===== src/rtl/uart_loader.sv =====
// UART program loader: receives a framed image from uart_rx, writes 16-bit
// words to instruction memory, replies with a one-byte acknowledge through
// uart_tx, and holds the CPU in reset while a frame is in flight.
module uart_loader #(
  parameter int unsigned          ADDR_W         = 16,
  parameter int unsigned          DEPTH          = 4096,
  parameter logic [ADDR_W-1:0]    BASE_ADDR      = '0,
  parameter logic [7:0]           SYNC_BYTE      = 8'hA5,
  parameter logic [7:0]           ACK_OK         = 8'h4B,
  parameter logic [7:0]           ACK_ERR        = 8'h45,
  parameter int unsigned          TIMEOUT_CYCLES = 5000000
) (
  input  logic              clock,
  input  logic              n_rst,
  input  logic              rx_ready,
  input  logic [7:0]        rx_data,
  input  logic              tx_ready,
  output logic              tx_start,
  output logic [7:0]        tx_data,
  output logic [ADDR_W-1:0] mem_addr,
  output logic [15:0]       mem_din,
  output logic              mem_we,
  output logic              cpu_hold,
  output logic              load_ok,
  output logic              load_err
);

  typedef enum logic [2:0] {
    IDLE,
    LEN_H,
    LEN_L,
    DATA_H,
    DATA_L,
    CSUM,
    RESP_START,
    RESP_WAIT
  } state_t;

  state_t      state;
  logic        rx_prev;
  logic [7:0]  hi_byte;
  logic [15:0] len;
  logic [15:0] idx;
  logic [7:0]  sum;
  logic [31:0] tmo_cnt;
  logic        accept;
  logic        in_frame;
  logic        timeout_hit;

  // Byte strobe on rx_ready rising edge; frame states are the ones the timeout guards.
  always_comb begin
    accept      = rx_ready & ~rx_prev;
    in_frame    = (state == LEN_H) || (state == LEN_L) || (state == DATA_H) ||
                  (state == DATA_L) || (state == CSUM);
    timeout_hit = in_frame && !accept && (tmo_cnt == 32'(TIMEOUT_CYCLES - 1));
  end

  // Frame parser, memory write port, reply handshake and inter-byte timeout.
  always_ff @(posedge clock or negedge n_rst) begin
    if (!n_rst) begin
      state    <= IDLE;
      rx_prev  <= 1'b1;
      hi_byte  <= '0;
      len      <= '0;
      idx      <= '0;
      sum      <= '0;
      tmo_cnt  <= '0;
      tx_start <= 1'b0;
      tx_data  <= '0;
      mem_addr <= BASE_ADDR;
      mem_din  <= '0;
      mem_we   <= 1'b0;
      cpu_hold <= 1'b0;
      load_ok  <= 1'b0;
      load_err <= 1'b0;
    end else begin
      rx_prev <= rx_ready;
      mem_we  <= 1'b0;

      if (in_frame) begin
        if (accept) tmo_cnt <= '0;
        else        tmo_cnt <= tmo_cnt + 32'd1;
      end

      case (state)
        IDLE: begin
          if (accept && rx_data == SYNC_BYTE) begin
            cpu_hold <= 1'b1;
            load_ok  <= 1'b0;
            load_err <= 1'b0;
            sum      <= '0;
            idx      <= '0;
            tmo_cnt  <= '0;
            state    <= LEN_H;
          end
        end
        LEN_H: begin
          if (accept) begin
            len[15:8] <= rx_data;
            state     <= LEN_L;
          end
        end
        LEN_L: begin
          if (accept) begin
            len[7:0] <= rx_data;
            if (32'({len[15:8], rx_data}) > DEPTH) begin
              tx_data  <= ACK_ERR;
              tx_start <= 1'b1;
              state    <= RESP_START;
            end else if ({len[15:8], rx_data} == 16'd0) begin
              state <= CSUM;
            end else begin
              state <= DATA_H;
            end
          end
        end
        DATA_H: begin
          if (accept) begin
            hi_byte <= rx_data;
            sum     <= sum + rx_data;
            state   <= DATA_L;
          end
        end
        DATA_L: begin
          if (accept) begin
            mem_din  <= {hi_byte, rx_data};
            mem_addr <= BASE_ADDR + ADDR_W'(idx);
            mem_we   <= 1'b1;
            sum      <= sum + rx_data;
            idx      <= idx + 16'd1;
            if ((32'(idx) + 32'd1) < 32'(len)) state <= DATA_H;
            else                               state <= CSUM;
          end
        end
        CSUM: begin
          if (accept) begin
            tx_data  <= (rx_data == sum) ? ACK_OK : ACK_ERR;
            tx_start <= 1'b1;
            state    <= RESP_START;
          end
        end
        RESP_START: begin
          if (!tx_ready) begin
            tx_start <= 1'b0;
            state    <= RESP_WAIT;
          end
        end
        RESP_WAIT: begin
          if (tx_ready) begin
            load_ok  <= (tx_data == ACK_OK);
            load_err <= (tx_data != ACK_OK);
            cpu_hold <= 1'b0;
            state    <= IDLE;
          end
        end
        default: state <= IDLE;
      endcase

      // Silence inside a frame abandons it without a reply; this overrides the case above.
      if (timeout_hit) begin
        load_err <= 1'b1;
        cpu_hold <= 1'b0;
        state    <= IDLE;
      end
    end
  end

endmodule


===== config.mk =====
export PLATFORM = asap7
export DESIGN_NAME = uart_loader
export DESIGN_NICKNAME = d
export VERILOG_FILES = /design/src/rtl/uart_loader.sv
export SDC_FILE = /design/constraint.sdc
export NUM_CORES = 1
export LEC_CHECK = 0
export BUFFER_PORTS_ARGS = -buffer_cell BUFx2_ASAP7_75t_R
export CAP_MARGIN = 15
export CORE_MARGIN = 1.5
export CORE_UTILIZATION = 65
export CORNER = WC
export CTS_BUF_LIST = BUFx8_ASAP7_75t_R
export CTS_CLUSTER_SIZE = 16
export DETAILED_ROUTE_END_ITERATION = 10
export HOLD_SLACK_MARGIN = 6.0
export PLACE_DENSITY = 0.95
export SKIP_LAST_GASP = 1
export SLEW_MARGIN = 15
export SYNTH_ARGS = -nofsm -noshare
export SYNTH_HDL_FRONTEND = slang
export SYNTH_SLANG_ARGS = --single-unit
export TNS_END_PERCENT = 100

===== constraint.sdc =====
# times in ps, capacitances in fF
create_clock -name clock -period 1000 [get_ports clock]
set_input_delay 50 -clock clock [delete_from_list [all_inputs] [get_ports clock]]
set_output_delay 50 -clock clock [all_outputs]
set_load 1 [all_outputs]

==> metrics.txt, run 1 <==
status=finished, violations left; failing checks=negative hold slack; Synth Instances=736; dpl hpwl=1439 µm; fraction of registers with async set/reset=1.000; port bufs=53; slew at the pin closest to its max-slew limit=roughly 260 ps; CP endpoint kind=flip-flop; ANT cells=0; Fmax=approximately 1300 MHz; WS Path Type=flip-flop to flip-flop; Area contributors post-synth=DFFASRHQNx1, OA21x2, NAND2x1; initial DRC count=300; cell taking the most area after synthesis=DFFASRHQNx1; post-synth top area share=0.4482; Slew Limit Fails=0; Synth Flop Type=DFFASRHQNx1; synth warn=1; Critical Path AT=842 ps; Clock Pin Slew Worst Setup and Hold Paths=24 ps; pwr dens=4371 nW/µm²; drt total wl=2017 µm; crit path launch type=flip-flop; initial core utilization=0.6654; TritonCTS clock tree=done; Post-Route Skew=5.586 ps; count of cell types in the netlist=36; Final period util=0.7811; residual DRC count=0; critical path peak fanout=23; Commonest cells post-synth=DFFASRHQNx1, INVx1, NAND2x1; Fin. Hold Viols=1; maximum vdd ir drop=1420 µV; nets=910; grt total ovfl=0; Slew HR=0.1719; RSZ-0062 raised after global routing=false; global-route wire length before repair=3288 µm; Yosys reg bits=124; Cell Rows=between 40 and 50; Detail Route Antenna Nets=0; vias in the first global route=6613; mapped cell area=104.9 µm²; via count=7475; origin of the worst setup path=state[2]$_DFFE_PN0P_; later-pin clock latency in the skew report=91 ps; Min-Delay Path Class=input pin to asynchronous set/reset pin; setup_tns=0 ps; H-tree Lvls=4; Max Cap Violations=0; final weighted congestion in routability-driven placement=slightly below 0.6; core area=between 150 and 200 µm²; first drt pass iteration count=4; Final setup viols=0; CTS buffer count=17; leakage power figure=1095 nW; vias per cell=7.497; reg2reg start=state[2]$_DFFE_PN0P_; WL/cell=2.023 µm; sequential fraction of the synthesis area=0.4482; min Tclk post-route=781.1 ps; P&R area growth vs syn=13.05%; fillers=694; Hold Slack=-0.2597 ps; share of cells above drive strength 1=0.2652; Synth Area per Inst=0.1425 µm²; pin count of the biggest net entering global routing=75; die height=about 16 µm; Sink Count=124; I/O pins=57; Die X=15.70 µm; clock tree root buffer cell=BUFx8; most frequent cell after synthesis=DFFASRHQNx1; Crit path required time=about 1100 ps; Clock Tree Buf Depth=2; Tot GR Track Use=0.1026; Die Footprint=246.6 µm²
==> registers in the layout, summed over array words and instances (netlist names) <==
name      count
state         3
hi_byte       8
mem_we        1
load_ok       1
tmo_cnt      32
len          16
rx_prev       1
mem_din      16
tx_data       3
load_err      1
cpu_hold      1
mem_addr     16
idx          16
sum           8
tx_start      1
==> area by class of cell <==
type | count | area, µm² | area share
multi-input cells | 475 | 50.45 | 0.4255
flip-flops and latches | 124 | 47.01 | 0.3965
well taps | 92 | 2.683 | 0.02263
repair buffers | 60 | 4.432 | 0.03738
clock inverters | 15 | 1.648 | 0.01390
tie cells | 127 | 5.555 | 0.04685
clock buffers | 17 | 2.974 | 0.02509
inverters | 87 | 3.820 | 0.03222
==> placed cells by master, fill, tap and decap left out, drive strengths merged, types with 6 or more instances in the layout <==
cell type    n
XOR2        12
OR2         17
AND2        23
BUF         77
OA31         6
DFFASRHQN  124
NOR2        21
AOI21        9
TIEHI      124
INV        101
AO32         8
OR5         11
OA211       12
NAND2       60
OR3         38
FA           6
OA21        55
XNOR2       19
NOR3         6
OAI21       21
AO21        57
OR4         24
AND3        40
==> worst max-delay path, stage by stage, from the launching register on <==
cell         delay, ps
DFFASRHQNx1        142
INVx1               62
AND3x1             142
NAND2x1            109
INVx2              116
BUFx2              113
OA21x2              56
==> what timing repair did <==
action                    4_1_cts  5_1_grt
resized for setup               0        0
hold buffers                    3        0
setup buffers                   0        0
hold endpoints to repair       44        0
==> path summary, 6_finish.rpt <==
check	endpoint	slack [ps]	depth (start not counted)
hold reg to reg	mem_addr[7]$_DFFE_PN0P_	85	1
min in group clock	len[14]$_DFFE_PN0P_	11	2
setup / recovery	mem_din[9]$_DFFE_PN0P_	219	6
max in group asynchronous	idx[9]$_DFFE_PN0P_	783	3
hold / removal	tmo_cnt[26]$_DFF_PN0_	-0.3	2
setup reg to reg	mem_din[9]$_DFFE_PN0P_	219	6
==> cells by family (layout without fill, tap and decap cells) <==
family | count (synthesis) | count (layout) | share of synthesized area
buffers and inverters | 135 | 179 | 0.06993
DFF | 124 | 124 | 0.4482
and+or+nand+nor | 252 | 252 | 0.2248
AOI/OAI and AO/OA | 186 | 186 | 0.1971
xor gates and xnor gates | 31 | 31 | 0.04741
other | 2 | 127 | 0.0008341
adders and majority gates | 6 | 6 | 0.01168
==> power breakdown <==
group          leakage (nW)  internal, mW  total (mW)  switching [mW]
sequential              282         0.159       0.203          0.0431
clock                  80.3        0.0518       0.103          0.0509
combinational           733         0.115       0.213          0.0973
==> layer usage <==
metal	GRT usage	routed length (µm)	up-vias
M1	-	-	2687
M2	0.2309	638	4081
M3	0.2118	1052	640
M4	0.03002	273	67
M5	0.02728	52	0
M6	0	0	0
M7	0	0	-
==> stage by stage <==
| step | setup slack [ps] | cell area, µm² | total power, mW | utilization | std cells |
|---|---|---|---|---|---|
| 4_1_cts | 237.8 | 118.6 | 0.5176 | 0.7523 | 997 |
| 5_1_grt | 190.5 | 118.6 | 0.5366 | 0.7523 | 997 |
| 3_5_place_dp | 239.2 | 113.7 | 0.4149 | 0.7216 | 962 |
| 2_1_floorplan | 355.3 | 110.3 | 0.3766 | - | 861 |
| 6_report | 218.9 | 118.6 | 0.5182 | 0.7523 | 997 |
| 3_3_place_gp | 252.5 | 113.7 | 0.4112 | 0.7216 | 962 |
Note: power is estimated with default switching activity, not from simulation.
==> run 2: changes to the inputs <==
--- a/config.mk
+++ b/config.mk
@@ -5,16 +5,17 @@
 export SDC_FILE = /design/constraint.sdc
 export NUM_CORES = 1
 export LEC_CHECK = 0
+export ABC_AREA = 1
 export BUFFER_PORTS_ARGS = -buffer_cell BUFx2_ASAP7_75t_R
 export CAP_MARGIN = 15
 export CORE_MARGIN = 1.5
-export CORE_UTILIZATION = 65
+export CORE_UTILIZATION = 57
 export CORNER = WC
 export CTS_BUF_LIST = BUFx8_ASAP7_75t_R
 export CTS_CLUSTER_SIZE = 16
 export DETAILED_ROUTE_END_ITERATION = 10
 export HOLD_SLACK_MARGIN = 6.0
-export PLACE_DENSITY = 0.95
+export PLACE_DENSITY = 0.92
 export SKIP_LAST_GASP = 1
 export SLEW_MARGIN = 15
 export SYNTH_ARGS = -nofsm -noshare
==> constraint.sdc (replaced) <==
# times in ps, capacitances in fF
create_clock -name clock -period 675 [get_ports clock]
set_input_delay 33.75 -clock clock [delete_from_list [all_inputs] [get_ports clock]]
set_output_delay 33.75 -clock clock [all_outputs]
set_load 1 [all_outputs]
==> metrics.txt, run 2 <==
status=finished, final reports clean (was finished, violations left); Reg area=47.01 µm² (unchanged); Die X=17.03 µm (was 15.70 µm); switching fraction of total power=0.4073 (was 0.3691); fraction of registers with async set/reset=1.000 (unchanged); Synth Instances=853 (was 736); WL/cell=1.878 µm (was 2.023 µm); pwr dens=4903 nW/µm² (was 4371 nW/µm²); clock tree root buffer cell=BUFx8 (unchanged); Most flops, register=tmo_cnt (unchanged); CTS buffer count=17 (unchanged); count of cell types in the netlist=37 (was 36); post-layout util=0.6668 (was 0.7523); Crit path required time=733 ps (was 1060 ps); critical path peak fanout=3 (was 23); max FFs per register=32 (unchanged); sequential fraction of the synthesis area=0.4190 (was 0.4482); ANT cells=0 (unchanged); Cell Rows=51 (was 46); leakage power figure=1253 nW (was 1095 nW); Critical Path AT=699 ps (was 842 ps); initial DRC count=162 (was 300); Final period util=0.9492 (was 0.7811); Post-Route Skew=5.911 ps (was 5.586 ps); net switching power=0.2565 mW (was 0.1913 mW); Tot GR Track Use=0.09240 (was 0.1026); final weighted congestion in routability-driven placement=0.5713 (was 0.5800); cell taking the most area after synthesis=DFFASRHQNx1 (unchanged); mapped cell area=112.2 µm² (was 104.9 µm²); CP endpoint kind=flip-flop (unchanged); maximum vdd ir drop=2079 µV (was 1420 µV); slew at the pin closest to its max-slew limit=221.1 ps (was 265.0 ps); fillers=903 (was 694); via count=8038 (was 7475); Final setup viols=0 (unchanged); WS Path Type=flip-flop to flip-flop (unchanged); vias per cell=6.971 (was 7.497); Synth Area per Inst=0.1315 µm² (was 0.1425 µm²); Slew Limit Fails=0 (unchanged); share of cells above drive strength 1=0.1865 (was 0.2652); Area contributors post-synth=DFFASRHQNx1, NOR2x1, INVx1 (was DFFASRHQNx1, OA21x2, NAND2x1); P&R area growth vs syn=14.48% (was 13.05%); Die Footprint=290.0 µm² (was 246.6 µm²); Adder-Cell Fraction of Synth Area=0.01092 (was 0.01168); Commonest cells post-synth=INVx1, DFFASRHQNx1, NOR2x1 (was DFFASRHQNx1, INVx1, NAND2x1); Comb power frac=0.408 (was 0.411); I/O pins=57 (unchanged); Synth Flop Type=DFFASRHQNx1 (unchanged); Compound-Gate Fraction of Synth Area=0.1922 (was 0.1971); global-route wire length before repair=3504 µm (was 3288 µm); Detail Route Antenna Nets=0 (unchanged); residual DRC count=0 (unchanged); Fin. Hold Viols=0 (was 1); later-pin clock latency in the skew report=90 ps (was 91 ps); most frequent cell after synthesis=INVx1 (was DFFASRHQNx1); Clock Pin Slew Worst Setup and Hold Paths=24 ps (about the same); Slew HR=0.3090 (was 0.1719); Clock Tree Buf Depth=2 (unchanged); Clock power frac=0.232 (was 0.198); first drt pass iteration count=4 (unchanged); crit path launch type=flip-flop (unchanged); setup_tns=0 ps (unchanged); post-CTS resize count=0 (unchanged); Yosys reg bits=124 (unchanged); synth warn=1 (unchanged); Fmax=1561 MHz (was 1280 MHz); Max Cap Violations=0 (unchanged); nets=1057 (was 910); pin count of the biggest net entering global routing=76 (was 75); min Tclk post-route=640.7 ps (was 781.1 ps); vias in the first global route=7344 (was 6613); core area=192.6 µm² (was 157.6 µm²); initial core utilization=0.5825 (was 0.6654); Sink Count=124 (unchanged); main combinational cell family by area after synthesis=simple AND/OR/NAND/NOR gates (unchanged); most frequent cells in the layout=INVx1, DFFASRHQNx1, TIEHIx1 (was DFFASRHQNx1, TIEHIx1, INVx1); TritonCTS clock tree=done (unchanged); Min-Delay Path Class=input pin to flip-flop (was input pin to asynchronous set/reset pin); dpl hpwl=1590 µm (was 1439 µm); post-synth top area share=0.4190 (was 0.4482); RSZ-0062 raised after global routing=false (unchanged); leading cell type in the layout, fill and taps excluded=INVx1; Simple-Gate Fraction of Synth Area=0.2661 (was 0.2248); die height=17.03 µm (was 15.70 µm); multi-input logic area=54.89 µm² (was 50.45 µm²); drt total wl=2165 µm (was 2017 µm); Seq pwr share=0.360 (was 0.391); Int Pwr=0.3719 mW (was 0.3259 mW); H-tree Lvls=4 (unchanged); xor and xnor area share after synthesis=0.02015 (was 0.04741); port bufs=53 (unchanged); grt total ovfl=0 (unchanged)
## run 2: cell count changes after synthesis, sizes merged, moves of 15 or more
cell   change
INV       +77
XNOR2     -18
OR4       -22
NOR2      +70
AOI21     +29
AND3      +33
OA21      -32
NAND3     +23
OR3       -31
OR2       -15
## run 2: routing by layer
layer | share of wire | up-vias | global-route usage | routed length (µm)
M2 | 0.32 | 4377 | 0.2035 | 690
M7 | 0 | - | 0 | 0
M6 | 0 | 0 | 0 | 0
M3 | 0.54 | 608 | 0.2054 | 1174
M4 | 0.12 | 60 | 0.02347 | 259
M5 | 0.018 | 0 | 0.01465 | 40
M1 | - | 2993 | - | -
## run 2: path summary, 6_finish.rpt
check | from | endpoint | slack, ps | depth (start not counted)
setup / recovery | sum[0]$_DFFE_PN0P_ | sum[7]$_DFFE_PN0P_ | 34 | 15
hold / removal | tx_ready | tx_start$_DFFE_PN0P_ | 15 | 4
setup reg to reg | sum[0]$_DFFE_PN0P_ | sum[7]$_DFFE_PN0P_ | 34 | 15
hold reg to reg | tx_data[0]$_DFFE_PN0P_ | tx_data[0]$_DFFE_PN0P_ | 82 | 1
max in group asynchronous | n_rst | tmo_cnt[15]$_DFF_PN0_ | 438 | 7
min in group asynchronous | n_rst | mem_addr[6]$_DFFE_PN0P_ | 30 | 5
## run 2: logic make-up after synthesis
logic type | count (synthesis)
AOI/OAI and AO/OA | 200
xor gates and xnor gates | 14
adders and majority gates | 6
buffers and inverters | 204
DFF | 124
other | 2
and+or+nand+nor | 303
## run 2: final cells by class
type	instances	share of cell area
inverters	164	0.05665
multi-input cells	523	0.4275
flip-flops and latches	124	0.3660
repair buffers	82	0.05098
well taps	102	0.02316
tie cells	127	0.04326
clock buffers	17	0.02316
clock inverters	14	0.009310
## run 2: through the flow
step | power [mW] | setup WS, ps | area [µm²] | std cells | hold WS (ps)
after CTS | 0.6277 | 34.57 | 127.6 | 1148 | 7.996
after detailed placement | 0.4813 | 43.97 | 122.4 | 1104 | 45.11
after floorplan | 0.4400 | 66.47 | 117.6 | 978 | -9.092
after global placement | 0.4752 | 50.82 | 122.4 | 1104 | 43.89
final | 0.6297 | 34.28 | 128.4 | 1153 | 14.93
after global routing | 0.6522 | 9.326 | 128.4 | 1153 | 11.94
## run 2: power by group through the flow
stage	clock, mW	sequential (mW)	combinational (mW)
2_1_floorplan	0	0.223	0.217
3_3_place_gp	0	0.228	0.248
3_5_place_dp	0	0.229	0.253
4_1_cts	0.146	0.226	0.255
5_1_grt	0.152	0.229	0.271
6_report	0.146	0.226	0.257
## run 2: worst max-delay path, cell delays in order (launching register included)
cell and delay [ps]:
DFFASRHQNx1 108, OR2x2 48, FAx1 30, INVx1 29, FAx1 46, FAx1 41
INVx1 29, FAx1 29, INVx1 26, FAx1 35, FAx1 42, INVx1 30
NAND2x1 24, AND2x2 31, OA21x2 31, AO21x1 30
## run 2: repair_timing
item	CTS	global route
hold buffers	13	3
endpoints found under the hold margin	86	40
setup buffers	0	0
endpoints found under the setup margin	0	0
